<file path="src/rtl/depacketizer.sv">
// ============================================================================
// depacketizer
// ----------------------------------------------------------------------------
// Receive-side packet deframer. Takes hard-decision demodulated symbols (one
// per valid cycle) and locks onto a 320-symbol BPSK header. The header is
// 224 alternating symbols starting with 0, then 32 alternating symbols
// starting with 1 (the phase flip), then an 8-symbol mod-ID, a 16-bit
// payload length (MSB first) and 40 alternating tail symbols. Once the
// header decodes cleanly, exactly the payload symbols are forwarded as an
// AXI-Stream packet, and the last one carries tlast.
//
// Optional feature: define POLARITY_AUTO_EN to let the search state lock on
// an inverted preamble as well. The stream is then polarity-corrected until
// the next return to search.
//
// Ports
//   clk              symbol-rate clock
//   rst_n            asynchronous active-low reset
//   i_in_tdata       demodulated symbol; bit0 = BPSK decision
//   i_in_tvalid      symbol valid
//   o_in_tready      1 whenever out of reset (never stalls the demodulator)
//   o_out_tdata      payload symbol, polarity-corrected, latency 1
//   o_out_tvalid     payload symbol valid (single cycle, no buffering)
//   i_out_tready     downstream ready
//   o_out_tlast      last payload symbol of the packet
//   o_out_tuser      1 when the packet is BPSK
//   o_hdr_vld        1-cycle pulse: header decoded OK
//   o_payload_length decoded length in bits, held until the next o_hdr_vld
//   o_hdr_err        1-cycle pulse: bad mod-ID, bad length, or timeout
//   o_pkt_done       1-cycle pulse issued together with o_out_tlast
//   o_ovf            sticky: a symbol overwrote an unaccepted one
// ============================================================================
module depacketizer #(
    parameter int BYTES    = 1,
    parameter int SYNC_MIN = 64,
    parameter int MAX_LEN  = 4096,
    parameter int TIMEOUT  = 1023
) (
    input  logic               clk,
    input  logic               rst_n,
    input  logic [BYTES*8-1:0] i_in_tdata,
    input  logic               i_in_tvalid,
    output logic               o_in_tready,
    output logic [BYTES*8-1:0] o_out_tdata,
    output logic               o_out_tvalid,
    input  logic               i_out_tready,
    output logic               o_out_tlast,
    output logic               o_out_tuser,
    output logic               o_hdr_vld,
    output logic [15:0]        o_payload_length,
    output logic               o_hdr_err,
    output logic               o_pkt_done,
    output logic               o_ovf
);

    localparam int              W          = BYTES * 8;
    localparam logic [7:0]      SYNC_MIN_W = 8'(SYNC_MIN);
    localparam logic [15:0]     MAX_LEN_W  = 16'(MAX_LEN);
    localparam logic [9:0]      TIMEOUT_W  = 10'(TIMEOUT);

    typedef enum logic [2:0] {
        S_SRCH = 3'd0,
        S_FLIP = 3'd1,
        S_MOD  = 3'd2,
        S_LEN  = 3'd3,
        S_TAIL = 3'd4,
        S_PLD  = 3'd5
    } state_t;

    state_t      r_state;
    logic [7:0]  r_alt_cnt;
    logic [5:0]  r_cnt;
    logic [3:0]  r_matches;
    logic        r_prev_b;
    logic        r_is_bpsk;
    logic [15:0] r_len_sr;
    logic [15:0] r_sym_tot;
    logic [15:0] r_pld_cnt;
    logic [9:0]  r_idle_cnt;
`ifdef POLARITY_AUTO_EN
    logic        r_inv;
`endif

    logic         w_inv;
    logic         w_b;
    logic [W-1:0] w_inv_mask;
    logic         w_pat_hit;
    logic [3:0]   w_match_tot;
    logic [9:0]   w_idle_nxt;
    logic [15:0]  w_sym_tot;
    logic         w_len_bad;
    logic         w_last_pld;

    // Polarity-corrected decision and the per-symbol quantities the FSM needs
    always_comb begin
`ifdef POLARITY_AUTO_EN
        // Search always looks at the raw stream; correction starts at the flip.
        if (r_state == S_SRCH) begin
            w_inv = 1'b0;
        end else begin
            w_inv = r_inv;
        end
`else
        w_inv = 1'b0;
`endif
        w_b         = i_in_tdata[0] ^ w_inv;
        w_inv_mask  = {W{w_inv}};
        // BPSK mod-ID is 1,0,1,0,... so symbol k is expected to be ~k[0]
        w_pat_hit   = (w_b == ~r_cnt[0]);
        w_match_tot = r_matches + {3'b000, w_pat_hit};
        w_idle_nxt  = r_idle_cnt + 10'd1;
        if (r_is_bpsk) begin
            w_sym_tot = r_len_sr;
        end else begin
            w_sym_tot = {1'b0, r_len_sr[15:1]};
        end
        // A QPSK length of 1 bit yields zero symbols and is rejected too
        w_len_bad   = (r_len_sr == 16'd0) || (r_len_sr > MAX_LEN_W) || (w_sym_tot == 16'd0);
        w_last_pld  = (r_pld_cnt == (r_sym_tot - 16'd1));
    end

    // Header-lock FSM with all registered outputs
    always_ff @(posedge clk or negedge rst_n) begin
        if (!rst_n) begin
            r_state          <= S_SRCH;
            r_alt_cnt        <= 8'd0;
            r_cnt            <= 6'd0;
            r_matches        <= 4'd0;
            r_prev_b         <= 1'b0;
            r_is_bpsk        <= 1'b0;
            r_len_sr         <= 16'd0;
            r_sym_tot        <= 16'd0;
            r_pld_cnt        <= 16'd0;
            r_idle_cnt       <= 10'd0;
`ifdef POLARITY_AUTO_EN
            r_inv            <= 1'b0;
`endif
            o_in_tready      <= 1'b0;
            o_out_tdata      <= {W{1'b0}};
            o_out_tvalid     <= 1'b0;
            o_out_tlast      <= 1'b0;
            o_out_tuser      <= 1'b0;
            o_hdr_vld        <= 1'b0;
            o_payload_length <= 16'd0;
            o_hdr_err        <= 1'b0;
            o_pkt_done       <= 1'b0;
            o_ovf            <= 1'b0;
        end else begin
            o_in_tready  <= 1'b1;
            o_hdr_vld    <= 1'b0;
            o_hdr_err    <= 1'b0;
            o_pkt_done   <= 1'b0;
            // No output buffering: valid lasts exactly one cycle per symbol
            o_out_tvalid <= 1'b0;
            o_out_tlast  <= 1'b0;
`ifdef POLARITY_AUTO_EN
            if (r_state == S_SRCH) begin
                r_inv <= 1'b0;
            end
`endif
            if ((r_state != S_SRCH) && !i_in_tvalid) begin
                // Starved inside a packet: give up after TIMEOUT idle cycles
                if (w_idle_nxt == TIMEOUT_W) begin
                    o_hdr_err  <= 1'b1;
                    r_state    <= S_SRCH;
                    r_alt_cnt  <= 8'd0;
                    r_idle_cnt <= 10'd0;
                end else begin
                    r_idle_cnt <= w_idle_nxt;
                end
            end else if (i_in_tvalid) begin
                r_idle_cnt <= 10'd0;
                r_prev_b   <= w_b;
                case (r_state)
                    S_SRCH: begin
                        if (w_b != r_prev_b) begin
                            if (r_alt_cnt != 8'hFF) begin
                                r_alt_cnt <= r_alt_cnt + 8'd1;
                            end
                        end else if (w_b && (r_alt_cnt >= SYNC_MIN_W)) begin
                            // 1,1 repeat after enough preamble: phase flip
                            r_state  <= S_FLIP;
                            r_cnt    <= 6'd1;
                            r_prev_b <= 1'b1;
                        end
`ifdef POLARITY_AUTO_EN
                        else if (!w_b && (r_alt_cnt >= SYNC_MIN_W)) begin
                            // 0,0 repeat: the same flip seen through an inverted
                            // channel; record the corrected symbol as 1
                            r_state  <= S_FLIP;
                            r_cnt    <= 6'd1;
                            r_prev_b <= 1'b1;
                            r_inv    <= 1'b1;
                        end
`endif
                        else begin
                            r_alt_cnt <= 8'd0;
                        end
                    end
                    S_FLIP: begin
                        if (w_b == r_prev_b) begin
                            r_state   <= S_SRCH;
                            r_alt_cnt <= 8'd0;
                        end else if (r_cnt == 6'd31) begin
                            r_state   <= S_MOD;
                            r_cnt     <= 6'd0;
                            r_matches <= 4'd0;
                        end else begin
                            r_cnt <= r_cnt + 6'd1;
                        end
                    end
                    S_MOD: begin
                        if (r_cnt == 6'd7) begin
                            r_cnt <= 6'd0;
                            if (w_match_tot >= 4'd5) begin
                                r_is_bpsk <= 1'b1;
                                r_state   <= S_LEN;
                            end else if (w_match_tot <= 4'd3) begin
                                r_is_bpsk <= 1'b0;
                                r_state   <= S_LEN;
                            end else begin
                                o_hdr_err <= 1'b1;
                                r_state   <= S_SRCH;
                                r_alt_cnt <= 8'd0;
                            end
                        end else begin
                            r_matches <= w_match_tot;
                            r_cnt     <= r_cnt + 6'd1;
                        end
                    end
                    S_LEN: begin
                        r_len_sr <= {r_len_sr[14:0], w_b};
                        if (r_cnt == 6'd15) begin
                            r_cnt   <= 6'd0;
                            r_state <= S_TAIL;
                        end else begin
                            r_cnt <= r_cnt + 6'd1;
                        end
                    end
                    S_TAIL: begin
                        if (r_cnt == 6'd39) begin
                            r_cnt <= 6'd0;
                            if (w_len_bad) begin
                                o_hdr_err <= 1'b1;
                                r_state   <= S_SRCH;
                                r_alt_cnt <= 8'd0;
                            end else begin
                                o_hdr_vld        <= 1'b1;
                                o_payload_length <= r_len_sr;
                                o_ovf            <= 1'b0;
                                r_sym_tot        <= w_sym_tot;
                                r_pld_cnt        <= 16'd0;
                                r_state          <= S_PLD;
                            end
                        end else begin
                            r_cnt <= r_cnt + 6'd1;
                        end
                    end
                    S_PLD: begin
                        o_out_tdata  <= i_in_tdata ^ w_inv_mask;
                        o_out_tvalid <= 1'b1;
                        o_out_tuser  <= r_is_bpsk;
                        // Previous symbol still unaccepted: it is lost
                        if (o_out_tvalid && !i_out_tready) begin
                            o_ovf <= 1'b1;
                        end
                        if (w_last_pld) begin
                            o_out_tlast <= 1'b1;
                            o_pkt_done  <= 1'b1;
                            r_state     <= S_SRCH;
                            r_alt_cnt   <= 8'd0;
                        end else begin
                            r_pld_cnt <= r_pld_cnt + 16'd1;
                        end
                    end
                    default: begin
                        r_state   <= S_SRCH;
                        r_alt_cnt <= 8'd0;
                    end
                endcase
            end
        end
    end

endmodule

</file>
<file path="config.mk">
export PLATFORM = asap7
export DESIGN_NAME = depacketizer
export DESIGN_NICKNAME = d
export VERILOG_FILES = /design/src/rtl/depacketizer.sv
export SDC_FILE = /design/constraint.sdc
export NUM_CORES = 1
export LEC_CHECK = 0
export BUFFER_PORTS_ARGS = -buffer_cell BUFx3_ASAP7_75t_R
export CAP_MARGIN = 0
export CORE_UTILIZATION = 40
export CORNER = BC
export CTS_BUF_LIST = BUFx16f_ASAP7_75t_R
export DETAILED_ROUTE_END_ITERATION = 6
export GPL_ROUTABILITY_DRIVEN = 0
export GPL_TIMING_DRIVEN = 0
export PLACE_DENSITY = 0.64
export SLEW_MARGIN = 30
export SYNTH_ARGS = -nofsm -noshare
export SYNTH_HDL_FRONTEND = slang
export SYNTH_SLANG_ARGS = --single-unit
</file>
<file path="constraint.sdc">
# times in ps, capacitances in fF
create_clock -name clk -period 260 [get_ports clk]
set_input_delay 39 -clock clk [delete_from_list [all_inputs] [get_ports clk]]
set_output_delay 39 -clock clk [all_outputs]
set_load 2 [all_outputs]
</file>
==> metrics.cfg, run 1 <==
[sta]
setup_ws_ps = -24.8
relSlewSlack = 0.773
slew_violations = 0
rsz0062_at_grt = yes
fmax_ghz = 3.51
clock-skew-final_ps = 5.18
setup_viol = 32
finalSetupTns_ps = -536
post-route-period-util = 1.10
worst_pin_slew_ps = 72.7
finalCriticalPeriod_ps = 285
hold_viol_final = 0

[power_and_ir_drop]
leakage_nw = 73.9
p_switching_mw = 1.16
p_clk_frac = 0.190
ir_drop_mv = 9.01
p_int_mw = 1.86
switching_share = 0.385
p_comb_frac = 0.494
power_density_nw_per_um2 = 24400
seq_power_share = 0.315

[clock_network]
cts_tree = done
cts.clk_slew.worst_paths_ps = 10
cts_root_buf = BUFx16f
clock-sinks = 112
h-tree-depth = 3
clockBufferDepth = 2
cts-buffers-inserted = 9
clkLatencyLatePin_ps = 41
hold_buffers = 0

[detailed_routing]
top_layer_used = M5
first_pass_iters = 4
antenna_left = 0
viasPerCell = 6.77
routed_wl_mm = 1.98
wirelength_m2_microns = 817
vias = 7266
routedWlPerCell_microns = 1.84
drtIter0Drc = 129
drc = 0
wl_m4_microns = 115
wl_m3_microns = 994

[floorplanning]
die_area_sq_um = 315
coreArea_sq_um = 246
io_pins = 44
rows = 58
die_h_microns = 17.7
chipWidth_microns = 17.7
floorplan.initialDensity = 0.403

[cells_and_area]
multi_input_area_sq_um = 51.2
n_fill_cell = 1294
nNetsFinal = 965
area_growth_pct = 24.9
num_antenna_cells = 0
layout-drive-gt1-share = 0.338
regArea_sq_um = 42.5
finalInstanceArea_sq_um = 124

[status]
violations = negative setup slack
status = complete, but fails checks

[logic_synthesis]
yosysMostFrequentCell = DFFASRHQNx1
synth.distinct_cells = 40
synth_seq_cells = 112
synth_top_area_frac = 0.428
syn-cell-area_sq_um = 99.2
yosysWarnings = 1
yosysSeqAreaShare = 0.428
async_flop_share = 1.00
synth_top_cell_by_area = DFFASRHQNx1
synthTopCellsByCount = DFFASRHQNx1 (112), INVx1 (81), NAND2x1 (70), OA21x2 (70), AO21x1 (55)
synth_area_leaders = DFFASRHQNx1 (43%), OA21x2 (7.2%), NAND2x1 (6.2%)
synth_flop_cell = DFFASRHQNx1
synth_area_per_cell_sq_um = 0.137
syn_inst = 724

[global_route]
grt_pass1_wl_mm = 3.12
grt_pass1_vias = 6401
grt_max_degree = 113
grt_usage = 0.0739
grt-ovfl-total = 0

[placement]
dpl.hpwl_mm = 1.33
io_buffers = 43
dpl_cell_area_sq_um = 111

[critical_path]
r2r_setup_slack_ps = -25
crit_fanout = 10
critPathArrivalTime_ps = 308
worstSetupPathType = reg -> reg
required_ps = 284
crit_path_end_kind = flip-flop
cp-start-kind = flip-flop

[min_path]
hold_path_class = in -> async

[job]
cap_viol_max_count = 0

-- flip-flops by register name, summed over array words and instances, names as in the netlist --
| name | cells |
|---|---|
| o_hdr_err | 1 |
| o_hdr_vld | 1 |
| o_in_tready | 1 |
| o_out_tdata | 8 |
| o_out_tuser | 1 |
| o_out_tvalid | 1 |
| o_ovf | 1 |
| o_payload_length | 16 |
| o_pkt_done | 1 |
| r_alt_cnt | 8 |
| r_cnt | 6 |
| r_idle_cnt | 10 |
| r_is_bpsk | 1 |
| r_len_sr | 16 |
| r_matches | 4 |
| r_pld_cnt | 16 |
| r_prev_b | 1 |
| r_state | 3 |
| r_sym_tot | 16 |
-- final cells by class --
type,instances,area share
clock buffer,9,0.0233
timing repair buffer,106,0.0854
sequential,112,0.343
multi-input combinational,491,0.414
inverter,81,0.0288
tap,116,0.0273
clock inverter,6,0.00306
buffer,39,0.0360
tie,113,0.0399
-- worst max-delay path, stage by stage, from the launching register on --
cell         delay [ps]
DFFASRHQNx1          42
AND4x1               26
BUFx6f               16
AND2x4               17
AND4x1               24
XNOR2x2              25
OR3x1                23
NOR3x1               15
OA211x2              24
BUFx6f               16
AND4x1               22
AO21x2               16
-- cell usage in the layout (no fill, tap or decap), types with 21 or more instances in the layout --
cell type,n
TIEHIx1,113
DFFASRHQNx1,112
BUFx3,95
INVx1,81
OA21x2,70
NAND2x1,59
AO21x1,55
NOR2x1,40
AND3x1,38
OR3x1,31
XNOR2x2,24
OAI21x1,21
-- cell families after synthesis --
group	count (synthesis)	synth area share
compound gates	196	0.209
xor+xnor	27	0.0438
buf+inv	120	0.0676
flops	112	0.428
other cells	1	0.000441
simple gates	268	0.251
-- layer usage --
layer | GRT usage | vias to the layer above
M5 | 0.0210 | 0
M4 | 0.00944 | 54
M1 | - | 2801
M3 | 0.151 | 311
M2 | 0.179 | 4100
M7 | 0 | -
M6 | 0 | 0
-- repair_timing --
item                                    in CTS  in global routing
resized for setup                           23                 48
setup buffers                               30                 26
cloned                                       0                  5
endpoints found under the setup margin      59                 53
pin swaps                                    5                  9
-- worst paths after layout --
| check | startpoint | end | depth (start not counted) |
|---|---|---|---|
| max in group asynchronous | rst_n | r_sym_tot[11]$_DFFE_PN0P_ | 2 |
| setup / recovery | r_sym_tot[2]$_DFFE_PN0P_ | r_alt_cnt[4]$_DFFE_PN0P_ | 11 |
| setup reg to reg | r_sym_tot[2]$_DFFE_PN0P_ | r_alt_cnt[4]$_DFFE_PN0P_ | 11 |
| hold reg to reg | o_payload_length[15]$_DFFE_PN0P_ | o_payload_length[15]$_DFFE_PN0P_ | 1 |
| hold / removal | rst_n | o_out_tdata[4]$_DFFE_PN0P_ | 1 |
| min in group clk | i_out_tready | o_ovf$_DFFE_PN0P_ | 3 |
-- through the flow --
step | std cells | util | hold WS, ps | total power [mW] | setup slack [ps]
6_report | 1073 | 0.503 | 9.48 | 3.02 | -24.8
5_1_grt | 1073 | 0.503 | 7.80 | 3.13 | -32.0
3_5_place_dp | 995 | 0.452 | 40.5 | 2.28 | -45.8
3_3_place_gp | 995 | 0.452 | 40.6 | 2.28 | -45.6
2_1_floorplan | 836 | - | 22.1 | 2.09 | -26.5
4_1_cts | 1040 | 0.479 | 13.4 | 2.92 | -23.3
-- power by group through the flow --
stage / registers [mW] / logic [mW] / clock network, mW
after floorplan: 0.949 / 1.14 / 0
after global placement: 0.980 / 1.30 / 0
after detailed placement: 0.979 / 1.30 / 0
after CTS: 0.950 / 1.39 / 0.583
after global routing: 0.964 / 1.56 / 0.600
final: 0.953 / 1.49 / 0.576
Power figures use the tool's default switching activity.
==> run 2: changes to the inputs <==
--- a/config.mk
+++ b/config.mk
@@ -14,6 +14,7 @@
 export GPL_ROUTABILITY_DRIVEN = 0
 export GPL_TIMING_DRIVEN = 0
 export PLACE_DENSITY = 0.64
+export SKIP_LAST_GASP = 1
 export SLEW_MARGIN = 30
 export SYNTH_ARGS = -nofsm -noshare
 export SYNTH_HDL_FRONTEND = slang
==> constraint.sdc (replaced) <==
# times in ps, capacitances in fF
create_clock -name clk -period 230 [get_ports clk]
set_input_delay 34.5 -clock clk [delete_from_list [all_inputs] [get_ports clk]]
set_output_delay 34.5 -clock clk [all_outputs]
set_load 2 [all_outputs]
==> run 2 against run 1 <==
Against the previous run: the flow still finishes with violations (negative setup slack); highest routed layer unchanged; sequential power grew 11%; worst hold slack lost 5.7 ps; wire length grew 4.2%; combinational power grew 19%; fmax shrank 2.1%; clock skew shrank 1.4 ps; sequential cell count is the same; power grew 17%; worst setup slack lost 36 ps; design area grew 2.4%; non-clock buffer count grew 10.
==> metrics.cfg, run 2 (same netlist as run 1, synthesis figures left out) <==
[power_and_ir_drop]
power_density_nw_per_um2 = 27800
leakage_nw = 76.8
seq_power_share = 0.301
ir_drop_mv = 10.0
p_clk_frac = 0.193
p_int_mw = 2.15
p_switching_mw = 1.38
switching_share = 0.390
p_comb_frac = 0.505

[placement]
dpl_worst_slack_ps = -74.4
dpl_cell_area_sq_um = 113
dpl.hpwl_mm = 1.36
io_buffers = 43

[clock_network]
clkLatencyLatePin_ps = 40
cts_tree = done
cts-buffers-inserted = 9
clock-sinks = 112
hold_buffers = 0
h-tree-depth = 3
cts.clk_slew.worst_paths_ps = 11
cts_root_buf = BUFx16f
clockBufferDepth = 2

[min_path]
hold_path_class = in -> async

[status]
violations = negative setup slack
status = complete, but fails checks

[cells_and_area]
n_fill_cell = 1306
layout_common_cells = TIEHIx1 (113), DFFASRHQNx1 (112), BUFx3 (105)
final_util = 0.516
finalInstanceArea_sq_um = 127
nNetsFinal = 975
final_common_cell = TIEHIx1
area_growth_pct = 27.9
num_antenna_cells = 0
layout-drive-gt1-share = 0.368

[detailed_routing]
wirelength_m2_microns = 815
first_pass_iters = 4
wl_m3_mm = 1.06
routedWlPerCell_microns = 1.90
wl_m4_microns = 133
drc = 0
routed_wl_mm = 2.06
vias = 7359
antenna_left = 0
viasPerCell = 6.80
drtIter0Drc = 166

[critical_path]
required_ps = 254
crit_path_end_kind = flip-flop
cp_top_family = simple AND/OR/NAND/NOR gates
crit_slowest_cell = DFFASRHQNx1
worstSetupPathType = reg -> reg
crit_chain = AND4x1, BUFx6f, AND2x4, AND4x1, XNOR2x2, OR3x1, NOR3x1, BUFx3, AOI21x1, BUFx3, AO21x1, NAND2x1
crit_buf_inv = 3
crit_fanout = 9
slowest_delay_ps = 45
cp-start-kind = flip-flop
startpoint = r_sym_tot[2]$_DFFE_PN0P_
r2r_setup_slack_ps = -61
rr_startpoint = r_sym_tot[2]$_DFFE_PN0P_
critPathArrivalTime_ps = 315

[sta]
hold_viol_final = 0
rsz0062_at_grt = yes
setup_viol = 60
slew_violations = 0
fmax_ghz = 3.44
post-route-period-util = 1.26
finalCriticalPeriod_ps = 291
setup_ws_ps = -60.8
relSlewSlack = 0.713
worst_pin_slew_ps = 92.0
clock-skew-final_ps = 3.80

[floorplanning]
coreArea_sq_um = 246
chipWidth_microns = 17.7
io_pins = 44
floorplan.initialDensity = 0.403
die_h_microns = 17.7
rows = 58
die_area_sq_um = 315

[global_route]
grt_max_degree = 113
grt_pass1_wl_mm = 3.31
grt_pass1_vias = 6753
grt_usage = 0.0797
grt-ovfl-total = 0

[job]
cap_viol_max_count = 0

==> run 2: cell count changes in the layout (fill, tap and decap cells not counted), sizes merged <==
cell and change:
CKINVDC +1, INV -1, BUF +10
==> run 2: worst paths after layout <==
path,endpoint,depth (start not counted)
max reg2reg,r_pld_cnt[7]$_DFFE_PN0P_,12
min in group clk,o_ovf$_DFFE_PN0P_,3
min,o_in_tready$_DFF_PN0_,1
max,r_pld_cnt[7]$_DFFE_PN0P_,12
min reg2reg,r_idle_cnt[9]$_DFFE_PN0P_,1
max in group asynchronous,r_len_sr[12]$_DFFE_PN0P_,2
==> run 2: metal layers <==
metal,part of all wire,up-vias,GRT usage
M3,0.52,304,0.168
M2,0.40,4181,0.186
M7,0,-,0
M5,0.022,0,0.0183
M6,0,0,0
M4,0.065,54,0.0164
M1,-,2820,-
==> run 2: power by group through the flow <==
stage / registers [mW] / logic (mW) / clock network [mW]
global route: 1.08 / 1.86 / 0.710
global placement: 1.11 / 1.47 / 0
floorplan: 1.07 / 1.29 / 0
detailed placement: 1.11 / 1.47 / 0
CTS: 1.06 / 1.80 / 0.687
finish: 1.06 / 1.78 / 0.683
==> run 2: area by class of cell <==
| cell class | count | area [sq um] | area share |
|---|---|---|---|
| inverter | 81 | 3.59 | 0.0283 |
| tap | 116 | 3.38 | 0.0267 |
| clock buffer | 9 | 2.89 | 0.0228 |
| buffer | 35 | 4.14 | 0.0326 |
| tie | 113 | 4.94 | 0.0390 |
| sequential | 112 | 42.5 | 0.335 |
| multi-input combinational | 491 | 52.5 | 0.414 |
| clock inverter | 6 | 0.744 | 0.00586 |
| timing repair buffer | 120 | 12.3 | 0.0967 |
==> run 2: stage by stage <==
| step | hold WS, ps | std cells | power [mW] | setup TNS, ps |
|---|---|---|---|---|
| 3_3_place_gp | 40.1 | 995 | 2.58 | -2270 |
| 2_1_floorplan | 17.6 | 836 | 2.37 | -1244 |
| 6_report | 3.75 | 1083 | 3.53 | -1847 |
| 3_5_place_dp | 40.1 | 995 | 2.58 | -2281 |
| 5_1_grt | 0.897 | 1083 | 3.64 | -2235 |
| 4_1_cts | 12.0 | 1074 | 3.55 | -1897 |
==> run 2: repair_timing <==
item | CTS | global route
endpoints found under the setup margin | 67 | 66
cloned | 4 | 1
setup buffers | 61 | 13
resized for setup | 63 | 19
pin swaps | 12 | 11
==> run 2: worst reg2reg max path, stage by stage, from the launching register on <==
cell	delay (ps)
DFFASRHQNx1	45
AND4x1	27
BUFx6f	17
AND2x4	18
AND4x1	24
XNOR2x2	25
OR3x1	23
NOR3x1	15
BUFx3	18
AOI21x1	14
BUFx3	22
AO21x1	18
NAND2x1	8
==> run 3: changes to the inputs <==
--- a/config.mk
+++ b/config.mk
@@ -5,15 +5,15 @@
 export SDC_FILE = /design/constraint.sdc
 export NUM_CORES = 1
 export LEC_CHECK = 0
-export BUFFER_PORTS_ARGS = -buffer_cell BUFx3_ASAP7_75t_R
 export CAP_MARGIN = 0
 export CORE_UTILIZATION = 40
 export CORNER = BC
 export CTS_BUF_LIST = BUFx16f_ASAP7_75t_R
 export DETAILED_ROUTE_END_ITERATION = 6
+export DONT_BUFFER_PORTS = 1
 export GPL_ROUTABILITY_DRIVEN = 0
 export GPL_TIMING_DRIVEN = 0
-export PLACE_DENSITY = 0.64
+export PLACE_DENSITY = 0.63
 export SKIP_LAST_GASP = 1
 export SLEW_MARGIN = 30
 export SYNTH_ARGS = -nofsm -noshare
==> run 3 against run 2 <==
Against the previous run: the run ends with negative hold slack, negative setup slack unresolved; design area is 1.3% lower; die area stayed put; worst setup slack better by 2.6 ps; fmax is 0.91% higher; sequential share of layout area increased by 0.44 points; sequential power about the same; first-iteration DRC count up 14%; combinational power about the same; clock skew grew 1.8 ps; global-route usage increased by 0.19 points; register-to-register slack improved by 3 ps; via count shrank 0.77%; largest cell class unchanged.
==> metrics.cfg, run 3 (same netlist as run 1, synthesis figures left out) <==
[floorplanning]
die_area_sq_um = 315
coreArea_sq_um = 246
floorplan.initialDensity = 0.403
chipWidth_microns = 17.7
rows = 58
die_h_microns = 17.7
io_pins = 44

[sta]
finalCriticalPeriod_ps = 288
relSlewSlack = 0.151
clock-skew-final_ps = 5.59
fmax_ghz = 3.47
slew_violations = 0
finalSetupTns_ps = -2103
whs_ps = -3.13
setup_viol = 63
rsz0062_at_grt = yes
hold_viol_final = 1
setup_ws_ps = -58.2
post-route-period-util = 1.25
worst_pin_slew_ps = 272

[clock_network]
clockBufferDepth = 2
cts-buffers-inserted = 9
h-tree-depth = 3
cts_tree = done
clkLatencyLatePin_ps = 41
clock-sinks = 112
cts_root_buf = BUFx16f
cts.clk_slew.worst_paths_ps = 12

[cells_and_area]
layout_common_cells = TIEHIx1 (113), DFFASRHQNx1 (112), INVx1 (78)
area_growth_pct = 26.3
num_antenna_cells = 0
nNetsFinal = 954
n_fill_cell = 1262
layout-drive-gt1-share = 0.357
final_common_cell = TIEHIx1
regArea_sq_um = 42.5
multi_input_area_sq_um = 52.8

[global_route]
grt_pass1_wl_mm = 3.39
grt-ovfl-total = 0
grt_usage = 0.0816
grt_max_degree = 113
grt_pass1_vias = 6669

[job]
cap_viol_max_count = 0

[placement]
io_buffers = 0
dpl.hpwl_mm = 1.36
dpl_worst_slack_ps = -76.1

[status]
violations = negative hold slack, negative setup slack
status = complete, but fails checks

[critical_path]
crit_path_end_kind = flip-flop
worstSetupPathType = reg -> reg
reg2reg_depth = 12
critPathArrivalTime_ps = 312
required_ps = 254
crit_fanout = 9
cp-start-kind = flip-flop

[min_path]
hold_path_class = in -> async

[detailed_routing]
routed_wl_mm = 2.13
antenna_left = 0
vias = 7302
first_pass_iters = 4
routedWlPerCell_microns = 2.00
viasPerCell = 6.87
drtIter0Drc = 189
drc = 0

[power_and_ir_drop]
power_density_nw_per_um2 = 28200
leakage_nw = 75.6
ir_drop_mv = 9.85

run 3: layer usage:
| layer | GRT usage | wire length [microns] | part of all wire | vias up |
|---|---|---|---|---|
| M1 | - | - | - | 2782 |
| M2 | 0.191 | 822 | 0.39 | 4097 |
| M3 | 0.169 | 1090 | 0.51 | 367 |
| M4 | 0.0163 | 155 | 0.073 | 56 |
| M5 | 0.0213 | 57 | 0.027 | 0 |
| M6 | 0 | 0 | 0 | 0 |
| M7 | 0 | 0 | 0 | - |
run 3: report_power, final:
part | internal [mW] | switching [mW] | total [mW]
sequential | 0.877 | 0.186 | 1.06
clock | 0.372 | 0.303 | 0.675
combinational | 0.901 | 0.886 | 1.79
run 3: area by class of cell:
type                    count  share of cell area
inverters                  81              0.0288
multi-input cells         493               0.421
plain buffers              38              0.0370
flip-flops and latches    112               0.339
well taps                 116              0.0270
tie cells                 113              0.0395
clock buffers               9              0.0231
clock inverters             7             0.00605
repair buffers             94              0.0784
run 3: what timing repair did:
action                     4_1_cts  5_1_grt
hold endpoints to repair       115        5
setup endpoints to repair       74       66
pin swaps                       13       12
setup buffers                   64       16
hold buffers                     3        5
gates cloned                     7        1
run 3: worst max-delay path, cell delays in order, from the launching register on:
cell and delay (ps):
DFFASRHQNx1 43, AND4x1 26, BUFx6f 17, AND5x2 29, AOI21x1 7, AND3x1 14
OR5x1 38, NOR3x1 17, BUFx3 17, AOI21x1 13, BUFx3 22, AO21x1 18
NAND2x1 8
run 3: final timing paths:
path / from / endpoint / slack, ps
worst max-delay path: r_sym_tot[2]$_DFFE_PN0P_ / r_pld_cnt[6]$_DFFE_PN0P_ / -58
worst min-delay path: rst_n / o_out_tdata[6]$_DFFE_PN0P_ / -3
worst max register to register: r_sym_tot[2]$_DFFE_PN0P_ / r_pld_cnt[6]$_DFFE_PN0P_ / -58
worst min register to register: r_idle_cnt[9]$_DFFE_PN0P_ / r_idle_cnt[9]$_DFFE_PN0P_ / 42
max in group asynchronous: rst_n / r_len_sr[1]$_DFFE_PN0P_ / 140
min in group clk: i_in_tdata[5] / o_out_tdata[5]$_DFFE_PN0P_ / 4
run 3: metrics by stage:
stage                     power (mW)  cells  utilization  area (sq um)
after global placement          2.51    952        0.442           109
after CTS                       3.46   1041        0.497           122
after detailed placement        2.52    952        0.442           109
after floorplan                 2.37    836            -           105
final                           3.53   1063        0.509           125
after global routing            3.64   1063        0.509           125
